--- src/rtl/nasti_stream_pkg.sv ---
// nasti_stream_pkg
// Shared definitions for the NASTI-Stream arbiter slice:
//   idx_w()      - width of a source index for n inputs (at least 1 bit)
//   arb_state_t  - arbiter FSM state encoding
//   beat_t       - packed beat layout at the default widths; modules with
//                  their own widths declare a local struct of the same shape.
package nasti_stream_pkg;

    localparam int DEF_ID_WIDTH   = 1;
    localparam int DEF_DEST_WIDTH = 1;
    localparam int DEF_USER_WIDTH = 1;
    localparam int DEF_DATA_WIDTH = 64;

    function automatic int idx_w(input int n);
        return (n > 1) ? $clog2(n) : 1;
    endfunction

    typedef enum logic [0:0] {
        ST_IDLE   = 1'b0,
        ST_LOCKED = 1'b1
    } arb_state_t;

    typedef struct packed {
        logic                        last;
        logic [DEF_DATA_WIDTH-1:0]   data;
        logic [DEF_DATA_WIDTH/8-1:0] strb;
        logic [DEF_DATA_WIDTH/8-1:0] keep;
        logic [DEF_ID_WIDTH-1:0]     id;
        logic [DEF_DEST_WIDTH-1:0]   dest;
        logic [DEF_USER_WIDTH-1:0]   user;
    } beat_t;

endpackage

--- src/rtl/nasti_stream_buf.sv ---
// nasti_stream_buf
// Two-entry FIFO / register slice with full throughput. The output payload
// comes straight from the head register, and in_ready depends only on the
// occupancy, never on out_ready.
// Ports:
//   clk, rstn            - clock, synchronous active-low reset
//   in_valid/in_ready    - push handshake, in_data [W-1:0]
//   out_valid/out_ready  - pop handshake, out_data [W-1:0]
module nasti_stream_buf #(
    parameter int W = 8
) (
    input  logic         clk,
    input  logic         rstn,
    input  logic         in_valid,
    output logic         in_ready,
    input  logic [W-1:0] in_data,
    output logic         out_valid,
    input  logic         out_ready,
    output logic [W-1:0] out_data
);

    logic [1:0]   count;
    logic [W-1:0] head;
    logic [W-1:0] tail;
    logic         push;
    logic         pop;

    assign in_ready  = rstn & (count != 2'd2);
    assign out_valid = rstn & (count != 2'd0);
    assign out_data  = head;
    assign push      = in_valid & in_ready;
    assign pop       = out_valid & out_ready;

    always_ff @(posedge clk) begin
        if (!rstn) begin
            count <= 2'd0;
        end else begin
            case ({push, pop})
                2'b10:   count <= count + 2'd1;
                2'b01:   count <= count - 2'd1;
                default: count <= count;
            endcase
        end
    end

    // Payload is left unreset; count alone decides what is live.
    // Push with pop at count 2 cannot occur because in_ready is low there.
    always_ff @(posedge clk) begin
        if (pop) begin
            if (count == 2'd2)
                head <= tail;
            else if (push)
                head <= in_data;
        end else if (push) begin
            if (count == 2'd0)
                head <= in_data;
            else
                tail <= in_data;
        end
    end

endmodule

--- src/rtl/nasti_stream_arbiter.sv ---
// nasti_stream_arbiter
// N-to-1 NASTI-Stream merge with round-robin arbitration. With LOCK_PACKET=1
// a grant is held from the first beat of a packet to its t_last beat. Each
// output beat carries its source index above the original t_id.
// Ports:
//   clk, rstn                         - clock, synchronous active-low reset
//   s_t_* [N_CHANNEL-1:0][...]        - slave stream inputs (ready is output)
//   m_t_*                             - master stream output, registered
//   m_t_id [MID_WIDTH-1:0]            - {source index, s_t_id}
module nasti_stream_arbiter
    import nasti_stream_pkg::*;
#(
    parameter int N_CHANNEL   = 4,
    parameter int ID_WIDTH    = 1,
    parameter int DEST_WIDTH  = 1,
    parameter int USER_WIDTH  = 1,
    parameter int DATA_WIDTH  = 64,
    parameter int LOCK_PACKET = 1,
    localparam int IDX_W      = idx_w(N_CHANNEL),
    localparam int MID_WIDTH  = ID_WIDTH + IDX_W,
    localparam int KW         = DATA_WIDTH / 8
) (
    input  logic                                  clk,
    input  logic                                  rstn,
    input  logic [N_CHANNEL-1:0]                  s_t_valid,
    output logic [N_CHANNEL-1:0]                  s_t_ready,
    input  logic [N_CHANNEL-1:0]                  s_t_last,
    input  logic [N_CHANNEL-1:0][DATA_WIDTH-1:0]  s_t_data,
    input  logic [N_CHANNEL-1:0][KW-1:0]          s_t_strb,
    input  logic [N_CHANNEL-1:0][KW-1:0]          s_t_keep,
    input  logic [N_CHANNEL-1:0][ID_WIDTH-1:0]    s_t_id,
    input  logic [N_CHANNEL-1:0][DEST_WIDTH-1:0]  s_t_dest,
    input  logic [N_CHANNEL-1:0][USER_WIDTH-1:0]  s_t_user,
    output logic                                  m_t_valid,
    input  logic                                  m_t_ready,
    output logic                                  m_t_last,
    output logic [DATA_WIDTH-1:0]                 m_t_data,
    output logic [KW-1:0]                         m_t_strb,
    output logic [KW-1:0]                         m_t_keep,
    output logic [MID_WIDTH-1:0]                  m_t_id,
    output logic [DEST_WIDTH-1:0]                 m_t_dest,
    output logic [USER_WIDTH-1:0]                 m_t_user
);

    typedef struct packed {
        logic [MID_WIDTH-1:0]  id;
        logic [DEST_WIDTH-1:0] dest;
        logic [USER_WIDTH-1:0] user;
        logic                  last;
        logic [DATA_WIDTH-1:0] data;
        logic [KW-1:0]         strb;
        logic [KW-1:0]         keep;
    } mbeat_t;

    arb_state_t        state, state_nx;
    logic [IDX_W-1:0]  rr_ptr, rr_nx;
    logic [IDX_W-1:0]  lock_idx, lock_nx;
    logic [IDX_W-1:0]  grant;
    logic              grant_valid;
    logic [IDX_W:0]    picked;
    logic              buf_ready;
    logic              accept;
    mbeat_t            in_beat;
    mbeat_t            out_beat;

    // First valid input strictly after ptr, wrapping. The loop runs from the
    // lowest priority down so the last hit is the winner.
    function automatic logic [IDX_W:0] rr_pick(input logic [N_CHANNEL-1:0] v,
                                               input logic [IDX_W-1:0]     ptr);
        logic [IDX_W:0] r;
        int             j;
        r = '0;
        for (int k = N_CHANNEL; k >= 1; k--) begin
            j = (int'(ptr) + k) % N_CHANNEL;
            if (v[j]) r = {1'b1, IDX_W'(j)};
        end
        return r;
    endfunction

    always_comb begin
        picked = rr_pick(s_t_valid, rr_ptr);
        if (state == ST_LOCKED) begin
            // Locked input keeps the grant even while its valid is low.
            grant_valid = 1'b1;
            grant       = lock_idx;
        end else begin
            grant_valid = picked[IDX_W];
            grant       = picked[IDX_W-1:0];
        end
    end

    // buf_ready already folds in rstn and the full condition.
    always_comb begin
        for (int i = 0; i < N_CHANNEL; i++)
            s_t_ready[i] = grant_valid & (grant == IDX_W'(i)) & buf_ready;
    end

    assign accept = |(s_t_valid & s_t_ready);

    always_comb begin
        in_beat.id   = {grant, s_t_id[grant]};
        in_beat.dest = s_t_dest[grant];
        in_beat.user = s_t_user[grant];
        in_beat.last = s_t_last[grant];
        in_beat.data = s_t_data[grant];
        in_beat.strb = s_t_strb[grant];
        in_beat.keep = s_t_keep[grant];
    end

    always_comb begin
        state_nx = state;
        rr_nx    = rr_ptr;
        lock_nx  = lock_idx;
        case (state)
            ST_IDLE: begin
                if (accept) begin
                    rr_nx = grant;
                    if (!s_t_last[grant] && (LOCK_PACKET != 0)) begin
                        state_nx = ST_LOCKED;
                        lock_nx  = grant;
                    end
                end
            end
            ST_LOCKED: begin
                if (accept && s_t_last[grant]) begin
                    state_nx = ST_IDLE;
                    rr_nx    = grant;
                end
            end
            default: state_nx = ST_IDLE;
        endcase
    end

    // rr_ptr resets to the last input so input 0 is searched first.
    always_ff @(posedge clk) begin
        if (!rstn) begin
            state    <= ST_IDLE;
            rr_ptr   <= IDX_W'(N_CHANNEL - 1);
            lock_idx <= '0;
        end else begin
            state    <= state_nx;
            rr_ptr   <= rr_nx;
            lock_idx <= lock_nx;
        end
    end

    nasti_stream_buf #(
        .W ($bits(mbeat_t))
    ) u_buf (
        .clk       (clk),
        .rstn      (rstn),
        .in_valid  (accept),
        .in_ready  (buf_ready),
        .in_data   (in_beat),
        .out_valid (m_t_valid),
        .out_ready (m_t_ready),
        .out_data  (out_beat)
    );

    assign m_t_id   = out_beat.id;
    assign m_t_dest = out_beat.dest;
    assign m_t_user = out_beat.user;
    assign m_t_last = out_beat.last;
    assign m_t_data = out_beat.data;
    assign m_t_strb = out_beat.strb;
    assign m_t_keep = out_beat.keep;

endmodule
--- config.mk ---
export PLATFORM = asap7
export DESIGN_NAME = nasti_stream_arbiter
export DESIGN_NICKNAME = d
export VERILOG_FILES = /design/src/rtl/nasti_stream_pkg.sv /design/src/rtl/nasti_stream_buf.sv /design/src/rtl/nasti_stream_arbiter.sv
export SDC_FILE = /design/constraint.sdc
export NUM_CORES = 1
export LEC_CHECK = 0
export ABC_AREA = 1
export BUFFER_PORTS_ARGS = -buffer_cell BUFx2_ASAP7_75t_R
export CORE_MARGIN = 2
export CORE_UTILIZATION = 40
export CORNER = TC
export CTS_CLUSTER_DIAMETER = 25
export DETAILED_ROUTE_END_ITERATION = 8
export HOLD_SLACK_MARGIN = 5.0
export PLACE_DENSITY_LB_ADDON = 0.2
export SLEW_MARGIN = 20
export SYNTH_ARGS = -nofsm -noshare
export SYNTH_HDL_FRONTEND = slang
export SYNTH_HIERARCHICAL = 1
export SYNTH_MINIMUM_KEEP_SIZE = 0
export SYNTH_SLANG_ARGS = --single-unit
--- constraint.sdc ---
# times in ps, capacitances in fF
create_clock -name clk -period 1582 [get_ports clk]
set_input_delay 79.1 -clock clk [delete_from_list [all_inputs] [get_ports clk]]
set_output_delay 79.1 -clock clk [all_outputs]
set_load 5 [all_outputs]
# Word level (Yosys, flattened, before mapping)
# Cells that the tools add are included.
dict set report word_totals {
  ff_bits 179
}
dict set report classes {
  add_sub_neg 6
  magnitude_cmp 5
  eq_ne 9
  mux 45
  bitwise 21
  reduce_logical 17
}
# cell count
set ops {}
lappend ops {{$mux W86} 5}
lappend ops {{$bmux W64 S2} 1}
lappend ops {{$mux W64} 1}
lappend ops {{$bmux W8 S2} 2}
lappend ops {{$bmux W1 S2} 8}
lappend ops {{$lt A3 B4 Y1 const B} 4}
lappend ops {{$mux W1} 16}
lappend ops {{$mux W8} 2}
lappend ops {{$and A1 B1 Y1} 12}
lappend ops {{$mux W3} 4}
lappend ops {{$reduce_bool A2 Y1} 5}
lappend ops {{$reduce_and A3 Y1} 3}
lappend ops {{$eq A2 B2 Y1 const B} 4}
lappend ops {{$pmux W2 S2} 2}
lappend ops {{$reduce_or A2 Y1} 4}
lappend ops {{$add A2 B1 Y2 const B} 3}
lappend ops {{$mux W2} 3}
lappend ops {{$add A2 B2 Y2 const B} 2}
lappend ops {{$and A1 B1 Y1 const A} 4}
lappend ops {{$and A4 B4 Y4} 1}
lappend ops {{$eq A2 B1 Y1 const B} 2}
lappend ops {{$logic_not A2 Y1} 2}
lappend ops {{$ne A2 B2 Y1 const B} 2}
lappend ops {{$not A1 Y1} 4}
lappend ops {{other kinds (7)} 7}

# Depth between registers and ports, before layout
# Gate-level depths: netlist of the first run.
dict set report depth {
  word_depth 20
  mapped_depth 20
  ltp_nobuf 18
}

# Cells and area by module
# The synthesis of the first run kept the hierarchy.
# module n_inst cells_per_inst area_each_um2 seq_area_each_um2
set modules_own_cells {}
lappend modules_own_cells {nasti_stream_buf 1 1010 120.125 50.738}
lappend modules_own_cells {nasti_stream_arbiter 1 318 40.037 1.458}

# Worst setup path before layout of the first run
# No wires, ideal clock.
dict set report synth_path {
  kind {reg-to-reg}
  startpoint {register rr_ptr[0]}
  endpoint {register u_buf.tail[15]}
  setup_time_ps 20.0
  arrival_ps 499.7
  t_required_ps 1562.0
  slack_ps 1062.3
  stages_incl_launch_ff 19
  path_buffers 2
  period_less_slack_ps 519.7
  path_cell_list {DFFHQNx1 INVx2 NAND2x1 AOI21x1 NOR2x1 AND2x2 OAI21x1 AOI21x1 NOR3x1 NAND3x1 NAND2x1 NOR2x2 INVx3 INVx1 NOR2x1 NAND2x1 BUFx3 BUFx2 AO21x1}
}
dict set report synth_between {
  elab_chain_len 16
  word_cells_on_any_way 40
  classes_between {add/sub (4); eq/ne (3); mux (20); bitwise (10); reduce/logical (3)}
}
# element line_no
set synth_rtl {}
lappend synth_rtl {{start: declaration} nasti_stream_arbiter.sv:56} ;# logic [IDX_W-1:0] rr_ptr, rr_nx;
lappend synth_rtl {{start signal: assignment} nasti_stream_arbiter.sv:138} ;# rr_ptr <= IDX_W'(N_CHANNEL - 1);
lappend synth_rtl {{start signal: assignment} nasti_stream_arbiter.sv:142} ;# rr_ptr <= rr_nx;
lappend synth_rtl {{$add A2 B1 Y2} nasti_stream_arbiter.sv:74} ;# j = (int'(ptr) + k) % N_CHANNEL;
lappend synth_rtl {{$bmux W1 S2} nasti_stream_arbiter.sv:75} ;# if (v[j]) r = {1'b1, IDX_W'(j)};
lappend synth_rtl {{$mux W1 (implied by the code) (2 in series)} nasti_stream_arbiter.sv:75}
lappend synth_rtl {{$mux W3 (3 in series)} nasti_stream_arbiter.sv:75}
lappend synth_rtl {{$mux W3 (*)} nasti_stream_arbiter.sv:75}
lappend synth_rtl {{$mux W2} nasti_stream_arbiter.sv:82} ;# if (state == ST_LOCKED) begin
lappend synth_rtl {{$eq A2 B1 Y1, or another cell as far along} nasti_stream_arbiter.sv:95} ;# s_t_ready[i] = grant_valid & (grant == IDX_W'(i)) & buf_ready;
lappend synth_rtl {{$and A1 B1 Y1 (2 in series)} nasti_stream_arbiter.sv:95}
lappend synth_rtl {{$and A4 B4 Y4 (*)} nasti_stream_arbiter.sv:98} ;# assign accept = |(s_t_valid & s_t_ready);
lappend synth_rtl {{$reduce_or A4 Y1 (*)} nasti_stream_arbiter.sv:98}
lappend synth_rtl {{named net accept} nasti_stream_arbiter.sv:62} ;# logic accept;
lappend synth_rtl {{$and A1 B1 Y1 (*)} nasti_stream_buf.sv:31} ;# assign push = in_valid & in_ready;
lappend synth_rtl {{$reduce_and A3 Y1 (no line) (*)} -}
lappend synth_rtl {{end signal: assignment} nasti_stream_buf.sv:58} ;# tail <= in_data;
lappend synth_rtl {{end: declaration} nasti_stream_buf.sv:24} ;# logic [W-1:0] tail;
# Mark *: on every way through the listed nets, which the timed path passes. The rest lies on a longest branch. The select of a mux whose other input is x is not followed.
# A chain may end at the register's enable or synchronous reset.

# Worst setup path after layout of the first run
dict set report layout_path {
  startpoint {register rr_ptr[0]}
  endpoint {register u_buf.head[23], in the netlist u_buf/out_data[23]}
}
dict set report layout_between {
  elab_chain_len 17
  word_cells_on_any_way 47
  classes_between {add/sub (4); eq/ne (3); mux (25); bitwise (10); reduce/logical (5)}
}
# element line_no
set layout_rtl {}
lappend layout_rtl {{$add A2 B1 Y2} nasti_stream_arbiter.sv:74}
lappend layout_rtl {{$bmux W1 S2} nasti_stream_arbiter.sv:75}
lappend layout_rtl {{$mux W1 (implied by the code) (2 in series)} nasti_stream_arbiter.sv:75}
lappend layout_rtl {{$mux W3 (3 in series)} nasti_stream_arbiter.sv:75}
lappend layout_rtl {{$mux W3 (*)} nasti_stream_arbiter.sv:75}
lappend layout_rtl {{$mux W2} nasti_stream_arbiter.sv:82}
lappend layout_rtl {{$eq A2 B1 Y1, or another cell as far along} nasti_stream_arbiter.sv:95}
lappend layout_rtl {{$and A1 B1 Y1 (2 in series)} nasti_stream_arbiter.sv:95}
lappend layout_rtl {{$and A4 B4 Y4 (*)} nasti_stream_arbiter.sv:98}
lappend layout_rtl {{$reduce_or A4 Y1 (*)} nasti_stream_arbiter.sv:98}
lappend layout_rtl {{named net accept} nasti_stream_arbiter.sv:62}
lappend layout_rtl {{$and A1 B1 Y1 (*)} nasti_stream_buf.sv:31}
lappend layout_rtl {{$reduce_bool A2 Y1 (no line)} -}
lappend layout_rtl {{$reduce_and A3 Y1 (no line) (*)} -}
lappend layout_rtl {{end signal: assignment} nasti_stream_buf.sv:51} ;# head <= tail;
lappend layout_rtl {{end signal: assignment} nasti_stream_buf.sv:53} ;# head <= in_data;
lappend layout_rtl {{end signal: assignment} nasti_stream_buf.sv:56} ;# head <= in_data;
lappend layout_rtl {{end: declaration} nasti_stream_buf.sv:23} ;# logic [W-1:0] head;
# Marked as above.

==> results.ini, run 1 <==
[setup_path]
cpPeakStageDelay_ps = 110
slowest_stage = BUFx3
worst_r2r_endpoint = u_buf/out_data[23]
startpoint_type = register
reg2reg_depth = 19
critPathKind = reg2reg
r2r-start = rr_ptr[0]
path_cells = INVx2 -> NAND2x1 -> AOI21x1 -> NOR2x1 -> AND2x2 -> OAI21x1 -> AOI21x1 -> NOR3x1 -> BUFx3 -> NAND3x1 -> NAND2x1 -> NOR2x2 -> INVx3 -> AOI21x1 -> NOR2x2 -> INVx4 -> BUFx3 -> NAND2x1 -> OAI21x1
worstPathMaxFanout = 84
required_ps = 1654
cp-end-kind = register
cp.arrival_ps = 944
reg2reg_slack_ps = 711

[global_route]
grt_max_degree = 110
grt_pass1_vias = 11916
grt_pass1_wl_um = 6670
track_usage_pct = 8.949
grt_remaining_overflow = 0

[timing]
hold_violations = 0
finalSetupViolCount = 0
grt_setup_unrepaired = false
slew_headroom_pct = 22.04
slew_violations = 0
fin_setup_tns_ps = 0
clock_skew_ps = 6.540
worst_pin_slew_ps = 249.5
max_freq_mhz = 1148
fin_crit_sh_pct = 55.06
period_minus_slack_ps = 871.1

[routing]
postRouteWirelength_um = 4417
vias = 12730
wl_per_cell_um = 2.381
drc = 0
drt_iter0_drc = 294
drtAntennaViolNets = 0
vias_per_cell = 6.863
drtPass1Iterations = 4

[cells_and_area]
layout.nets = 2039
drive_gt1_share_pct = 33.59
diodes = 0
syn2layout_area_growth_pct = 21.70

[synthesis]
yosysSeqAreaShare_pct = 32.59
synth_seq_cells = 179
netlist_top_cells_area = DFFHQNx1 (33%), OAI21x1 (14%), AO221x1 (7.6%)
synth_top_area_share_pct = 32.59
yosysTopAreaCell = DFFHQNx1
synth_cell_types = 32
syn-num-nets = 1671
async_flop_share_pct = 0
yosys_most_used_dff = DFFHQNx1
avgSynthCellArea_um2 = 0.1206
synth_warnings = 33
syn_inst = 1328
syn_area_um2 = 160.2

[worst_hold_path]
hold_depth = 3
hold_class = in2reg
whs_endpoint = u_buf/count[0]
worstHoldStart = rstn

[floorplan]
start_util_pct = 40.78
dieArea_um2 = 576.5
die_w_um = 24.01
die_y_um = 24.01
io_pins = 434
row_count = 73
coreArea_um2 = 392.7

[clock_network]
cts.sink_count = 179
root_buffer = BUFx4
post-cts-setup-buffers = 0
cts.reportedPaths.clkPinSlew_ps = 19
cts_tree = built
cts_max_level = 4
clk_path_buf_depth = 2
cts_made_buffers = 17
cts_resized = 0
hold_buffers = 0
clk_latency_ps = 88

[place]
gp_congestion = 0.5610
io_buffers = 433
dp_hpwl_um = 3321

[outcome]
status = complete, no violations

[flow_run]
maxCapViolCount = 0

flip-flops by register name, summed over array words and instances, names as in the netlist:
signal and cells:
lock_idx 2, u_buf/tail 86, u_buf/out_data 86, u_buf/count 2
rr_ptr 2, state 1
routing by layer:
metal | wire (um) | global-route usage, %
M2 | 1616 | 18.45
M3 | 1929 | 16.32
M4 | 513 | 5.122
M5 | 358 | 4.305
M6 | 0 | 0
M7 | 0 | 0
worst max path at each step:
stage / endpoint / slack (ps) / start / cells after the start
after floorplan: u_buf/tail[15] / 1062 / rr_ptr[0] / 18
after global placement: u_buf/out_data[23] / 694 / rr_ptr[0] / 19
after detailed placement: u_buf/out_data[24] / 683 / rr_ptr[0] / 19
after CTS: u_buf/out_data[24] / 684 / rr_ptr[0] / 19
after global routing: u_buf/out_data[29] / 663 / rr_ptr[0] / 19
final: u_buf/out_data[23] / 711 / rr_ptr[0] / 19
synthesized netlist by cell type, types with 2 or more instances:
| master | n |
|---|---|
| INVx1 | 247 |
| AOI21x1 | 50 |
| XNOR2x2 | 2 |
| DFFHQNx1 | 179 |
| AO221x1 | 83 |
| NOR3x1 | 2 |
| NAND3x1 | 4 |
| AO22x1 | 83 |
| BUFx2 | 64 |
| OAI21x1 | 190 |
| AND2x2 | 65 |
| OA21x2 | 2 |
| BUFx4 | 3 |
| INVx2 | 4 |
| BUFx3 | 11 |
| NOR2x2 | 11 |
| NAND2x1 | 104 |
| NAND2x2 | 2 |
| NOR2x1 | 73 |
| BUFx6f | 8 |
| AO21x1 | 87 |
| BUFx12f | 7 |
| BUFx4f | 7 |
| AND3x1 | 31 |
| XOR2x2 | 2 |
area by class of cell:
| cell class | instances | area (um^2) |
|---|---|---|
| Clock inverter | 11 | 1.677 |
| Timing Repair Buffer | 450 | 34.34 |
| Multi-Input combinational cell | 796 | 86.98 |
| Sequential cell | 179 | 52.20 |
| Tap cell | 146 | 4.257 |
| Clock buffer | 21 | 4.330 |
| Inverter | 252 | 11.14 |
| Fill cell | 2119 | 197.8 |
critical path: cells and delay by family (launching register included):
kind	cells	cell delay, ps
flip-flops	1	102
AND/OR/NAND/NOR	9	294
buffers and inverters	5	316
AO/OA/AOI/OAI	5	110
logic make-up after synthesis:
logic type	share of synthesized area [%]
simple gates	17.09
flops	32.59
compound gates	36.82
xor+xnor	0.4005
buf+inv	13.10
placed cells by master, fill, tap and decap left out, drive strengths merged:
cell and count:
INV 260, NAND3 4, XNOR2 2, AND2 66
XOR2 2, NAND2 106, AOI211 1, BUF 471
AO221 83, OA21 2, OAI21 190, OR2 1
AOI21 50, AO21 87, DFFHQN 179, OR4 1
NOR2 84, CKINVDC 3, AO22 83, NOR3 3
AND3 31
per-stage QoR:
step                worst slack, ps  util, %  hold slack [ps]  area (um^2)  std cells
floorplan                      1062        -            66.13        160.2       1328
global placement              694.5    47.72            66.97        187.4       1819
detailed placement            682.6    47.72            66.93        187.4       1819
CTS                           684.0    49.24            22.75        193.4       1851
global route                  663.5    49.63            24.11        194.9       1855
finish                        710.9    49.63            27.79        194.9       1855
Power of run 1 is left out: the tool's default activity adds up to more than one toggle a clock period on the data nets, which glitch-free logic cannot reach.
==> inputs of run 2 (changes only) <==
- clock period: 1582 -> 842 ps (I/O delays scaled with it)
==> results.ini, run 2 (synthesis gave the netlist of run 1 again) <==
[outcome]
status = complete, no violations  ; unchanged

[place]
io_buffers = 433  ; unchanged
place_area_um2 = 187.7  ; was 187.4 um^2
dp_hpwl_um = 3316  ; was 3321 um
place_inst = 1820  ; was 1,819
gp_congestion = 0.5679  ; was 0.5610

[clock_network]
clk_path_buf_depth = 2  ; unchanged
clk_latency_ps = 88  ; about the same
hold_buffers = 52  ; was 0
root_buffer = BUFx4  ; unchanged
cts_resized = 0  ; unchanged
cts_max_level = 4  ; unchanged
cts.sink_count = 179  ; unchanged
cts.reportedPaths.clkPinSlew_ps = 18  ; was 19 ps
cts_tree = built  ; unchanged
cts_made_buffers = 17  ; unchanged
post-cts-setup-buffers = 0  ; unchanged

[floorplan]
die_y_um = 24.01  ; unchanged
dieArea_um2 = 576.5  ; unchanged
start_util_pct = 40.78  ; unchanged
die_w_um = 24.01  ; unchanged
io_pins = 434  ; unchanged
coreArea_um2 = 392.7  ; unchanged
row_count = 73  ; unchanged

[global_route]
track_usage_pct = 9.183  ; was 8.949%
grt_pass1_vias = 12397  ; was 11.92k
grt_pass1_wl_um = 6831  ; was 6670 um
grt_max_degree = 126  ; was 110
grt_remaining_overflow = 0  ; unchanged

[timing]
fin_setup_tns_ps = 0  ; unchanged
finalSetupViolCount = 0  ; unchanged
clock_skew_ps = 6.336  ; was 6.540 ps
fin_crit_sh_pct = 75.67  ; was 55.06%
worst_pin_slew_ps = 251.2  ; was 249.5 ps
max_freq_mhz = 1570  ; was 1148 MHz
slew_headroom_pct = 21.49  ; was 22.04%
hold_violations = 0  ; unchanged
slew_violations = 0  ; unchanged
period_minus_slack_ps = 637.1  ; was 871.1 ps
grt_setup_unrepaired = false  ; unchanged

[routing]
vias_per_cell = 6.893  ; was 6.863
postRouteWirelength_um = 4532  ; was 4417 um
drtAntennaViolNets = 0  ; unchanged
drt_iter0_drc = 387  ; was 294
drtPass1Iterations = 4  ; unchanged
wl_per_cell_um = 2.369  ; was 2.381 um
drc = 0  ; unchanged
vias = 13186  ; was 12.73k

[cells_and_area]
layout.nets = 2097  ; was 2,039
layout_commonest_cell = BUFx2  ; unchanged
fin_area_um2 = 200.4  ; was 194.9 um^2
syn2layout_area_growth_pct = 25.13  ; was 21.70%
multi_input_area_um2 = 86.98  ; unchanged
seqCellArea_um2 = 52.20  ; unchanged
fin_cells = 1913  ; was 1,855
drive_gt1_share_pct = 35.77  ; was 33.59%
layout_common_cells = BUFx2 (491), INVx1 (247), OAI21x1 (190)  ; was BUFx2 (433), INVx1 (247), OAI21x1 (190)
diodes = 0  ; unchanged
fill_cells = 2189  ; was 2,119

[setup_path]
cp-startpoint = rr_ptr[0]  ; unchanged
reg2reg_slack_ps = 205  ; was 711 ps
cp.arrival_ps = 715  ; was 944 ps
worst_r2r_endpoint = u_buf/out_data[43]  ; was u_buf/out_data[23]
required_ps = 920  ; was 1654 ps
reg2reg_depth = 18  ; was 19
critPathKind = reg2reg  ; unchanged
startpoint_type = register  ; unchanged
cp-end-kind = register  ; unchanged
r2r-start = rr_ptr[0]  ; unchanged
worstPathMaxFanout = 37  ; was 84

[worst_hold_path]
hold_depth = 4  ; was 3
hold_class = in2reg  ; unchanged
whs_endpoint = u_buf/out_data[79]  ; was u_buf/count[0]
worstHoldStart = s_t_data[191]  ; was rstn

[flow_run]
maxCapViolCount = 0  ; unchanged

[run 2: layer usage]
layer  GRT usage (%)  vias to the layer above  wire [um]
M7                 0                        -          0
M6                 0                        0          0
M5             4.319                        2        356
M4             5.149                      290        533
M3             17.21                      856       2011
M2             18.56                     6759       1630
M1                 -                     5279          -
[run 2: how the worst max path moves through the flow]
stage / end / slack, ps / depth (start not counted)
after floorplan: u_buf/tail[15] / 322 / 18
after global placement: u_buf/tail[45] / 208 / 18
after detailed placement: u_buf/out_data[52] / 196 / 18
after CTS: u_buf/tail[26] / 193 / 18
after global routing: u_buf/out_data[52] / 174 / 18
final: u_buf/out_data[43] / 205 / 18
[run 2: cell type report]
class | instances | area share (%)
Timing Repair Buffer | 508 | 19.73
Multi-Input combinational cell | 796 | 43.40
Tap cell | 146 | 2.124
Clock buffer | 26 | 2.866
Inverter | 252 | 5.558
Clock inverter | 6 | 0.2764
Sequential cell | 179 | 26.04
[run 2: critical path, cell delays in order, from the launching register on]
cell and delay, ps:
DFFHQNx1 101, INVx2 38, NAND2x1 32, AOI21x1 23, NOR2x1 25, AND2x2 27, OAI21x1 12, AOI21x1 42
NOR3x1 33, NAND3x1 22, NAND2x1 22, NOR2x2 27, INVx3 18, AOI21x1 20, NOR2x2 19, BUFx6f 43
BUFx24 41, OAI21x1 24, OAI21x1 14
[run 2: metrics by stage]
step	hold slack, ps	setup slack (ps)	util (%)
after global placement	66.91	208.3	47.80
final	10.97	204.9	51.03
after detailed placement	67.02	196.4	47.80
after floorplan	43.90	322.3	-
after global routing	7.781	173.7	51.03
after CTS	5.742	193.4	50.37
Power of run 2 is left out for the same reason.
==> inputs of run 3 (changes only) <==
- ABC_AREA: 1 -> 0
- clock period: 842 -> 620 ps (I/O delays scaled with it)
==> results.ini, run 3 <==
[outcome]
status = complete, no violations  ; unchanged

[cells_and_area]
final_util_pct = 50.05  ; was 51.03%
layout_commonest_cell = BUFx2  ; unchanged
layout.nets = 2358  ; was 2,097
diodes = 0  ; unchanged
drive_gt1_share_pct = 50.35  ; was 35.77%
fin_cells = 2182  ; was 1,913
fill_cells = 2337  ; was 2,189
layout_common_cells = BUFx2 (509), AND2x2 (258), AO21x1 (258)  ; was BUFx2 (491), INVx1 (247), OAI21x1 (190)
syn2layout_area_growth_pct = 22.73  ; was 25.13%

[routing]
drc = 0  ; unchanged
postRouteWirelength_um = 5469  ; was 4532 um
wl_per_cell_um = 2.506  ; was 2.369 um
drtAntennaViolNets = 0  ; unchanged
drtPass1Iterations = 5  ; was 4
vias_per_cell = 7.242  ; was 6.893
drt_iter0_drc = 508  ; was 387
vias = 15801  ; was 13.19k

[clock_network]
hold_buffers = 57  ; was 52
root_buffer = BUFx4  ; unchanged
cts_resized = 0  ; unchanged
cts.reportedPaths.clkPinSlew_ps = 17  ; was 18 ps
clk_path_buf_depth = 2  ; unchanged
cts.sink_count = 179  ; unchanged
cts_made_buffers = 17  ; unchanged
clk_latency_ps = 87  ; was 88 ps
cts_tree = built  ; unchanged
cts_max_level = 4  ; unchanged
post-cts-setup-buffers = 0  ; unchanged

[timing]
fin_crit_sh_pct = 89.72  ; was 75.67%
max_freq_mhz = 1798  ; was 1570 MHz
slew_headroom_pct = 32.57  ; was 21.49%
finalSetupViolCount = 0  ; unchanged
slew_violations = 0  ; unchanged
clock_skew_ps = 6.117  ; was 6.336 ps
worst_pin_slew_ps = 215.8  ; was 251.2 ps
whs_ps = 10.27  ; was 10.97 ps
grt_setup_unrepaired = false  ; unchanged
hold_violations = 0  ; unchanged
fin_setup_tns_ps = 0  ; unchanged
period_minus_slack_ps = 556.2  ; was 637.1 ps

[synthesis]
avgSynthCellArea_um2 = 0.1100  ; was 0.1206 um^2
synth_top_area_share_pct = 29.31  ; was 32.59%
synth_warnings = 33  ; unchanged
syn-num-nets = 1962  ; was 1,671
syn_inst = 1619  ; was 1,328
netlist_top_cells_area = DFFHQNx1 (29%), AND2x2 (13%), AO21x1 (13%)  ; was DFFHQNx1 (33%), OAI21x1 (14%), AO221x1 (7.6%)
synth_seq_cells = 179  ; unchanged
synth_commonest_cells = AND2x2 (258), AO21x1 (258), INVx1 (192)  ; was INVx1 (247), OAI21x1 (190), DFFHQNx1 (179)
synthSimpleGateAreaFrac_pct = 27.60  ; was 17.09%
synth_fa_ha_area_share_pct = 0  ; unchanged
syn_area_um2 = 178.1  ; was 160.2 um^2
synth_cell_types = 27  ; was 32
synth_compound_area_share_pct = 31.09  ; was 36.82%
yosys.area_share.xor_xnor_pct = 0  ; was 0.4005%
yosys_most_used_dff = DFFHQNx1  ; unchanged
synth_comb_area_leader = compound AO/OA/AOI/OAI gates  ; unchanged
yosysTopAreaCell = DFFHQNx1  ; unchanged
async_flop_share_pct = 0  ; unchanged
yosysSeqAreaShare_pct = 29.31  ; was 32.59%

[floorplan]
die_y_um = 25.10  ; was 24.01 um
dieArea_um2 = 630.0  ; was 576.5 um^2
coreArea_um2 = 436.7  ; was 392.7 um^2
row_count = 77  ; was 73
die_w_um = 25.10  ; was 24.01 um
io_pins = 434  ; unchanged
start_util_pct = 40.78  ; about the same

[global_route]
grt_pass1_wl_um = 8175  ; was 6831 um
grt_remaining_overflow = 0  ; unchanged
track_usage_pct = 9.998  ; was 9.183%
grt_max_degree = 176  ; was 126
grt_pass1_vias = 14407  ; was 12.40k

[power_and_ir_drop]
peakVddDrop_mv = 4.683
p_total_mw = 3.142
pwr_density_cell_nw_per_um2 = 14380
power_leakage_nw = 186.8

[flow_run]
maxCapViolCount = 0  ; unchanged

[place]
gp_congestion = 0.5503  ; was 0.5679
dp_hpwl_um = 3841  ; was 3316 um
io_buffers = 433  ; unchanged
place_inst = 2069  ; was 1,820

[setup_path]
critPathKind = reg2reg  ; unchanged
cp.arrival_ps = 628  ; was 715 ps
cp-end-kind = register  ; unchanged
worstPathMaxFanout = 44  ; was 37
startpoint_type = register  ; unchanged
required_ps = 692  ; was 920 ps
reg2reg_depth = 13  ; was 18

[worst_hold_path]
hold_class = in2reg  ; unchanged
hold_depth = 4  ; unchanged

## run 3: cell types whose count changed after synthesis, sizes merged, moves of 62 or more
cell   change
AND2     +192
AND4      +87
AO21     +172
AO22      -82
BUF       +62
NAND2    -104
OA21     +172
OAI21    -187
OR3       +91
## run 3: layer usage
layer  vias to the layer above  track usage [%]  wire (um)
M1                        6320                -          -
M2                        8061            21.45       2036
M3                        1089            17.87       2326
M4                         323            5.180        680
M5                           6            4.925        424
M6                           2                0          0
M7                           -                0          0
## run 3: through the flow
step / setup WS, ps / area, um^2
6_report: 63.75 / 218.6
3_3_place_gp: 77.99 / 204.3
3_5_place_dp: 72.00 / 204.3
5_1_grt: 45.26 / 218.6
2_1_floorplan: 117.5 / 178.1
4_1_cts: 70.47 / 215.1
## run 3: cell families (layout without fill, tap and decap cells)
| logic type | after synthesis | in the layout |
|---|---|---|
| AND/OR/NAND/NOR | 545 | 545 |
| flip-flops | 179 | 179 |
| buffers and inverters | 358 | 767 |
| AO/OA/AOI/OAI | 537 | 537 |
## run 3: layout make-up
type                            count  area, um^2  share of cell area (%)
Sequential cell                   179       52.21                   23.89
Clock inverter                      4      0.4082                  0.1868
Inverter                          195       8.661                   3.962
Clock buffer                       28       6.240                   2.855
Timing Repair Buffer              540       42.05                   19.24
Tap cell                          154       4.491                   2.054
Multi-Input combinational cell   1082       104.5                   47.82
## run 3: where the power goes
| group | leakage [nW] | switching, mW | total [mW] | internal (mW) |
|---|---|---|---|---|
| combinational | 136 | 0.996 | 2.04 | 1.04 |
| sequential | 40.7 | 0.0842 | 0.757 | 0.673 |
| clock | 9.98 | 0.134 | 0.349 | 0.215 |
| total | 187 | 1.21 | 3.14 | 1.93 |
## run 3: final timing paths
path                         to           start  slack, ps
min reg2reg      u_buf/tail[36]  u_buf/tail[36]         71
min              u_buf/tail[74]   s_t_data[186]         10
max reg2reg  u_buf/out_data[83]       rr_ptr[1]         64
max          u_buf/out_data[83]       rr_ptr[1]         64
## run 3: worst max-delay path, cell delays in order, from the launching register on
cell and delay, ps:
DFFHQNx1 63, INVx1 21, AO221x1 34, AO21x1 28
OAI21x1 36, INVx4 14, OR4x1 37, OA211x2 54
INVx2 46, AND2x2 34, AO21x2 22, BUFx3 50
AO221x1 54, OA21x2 23
No activity file was read; power rests on OpenSTA's default activity.
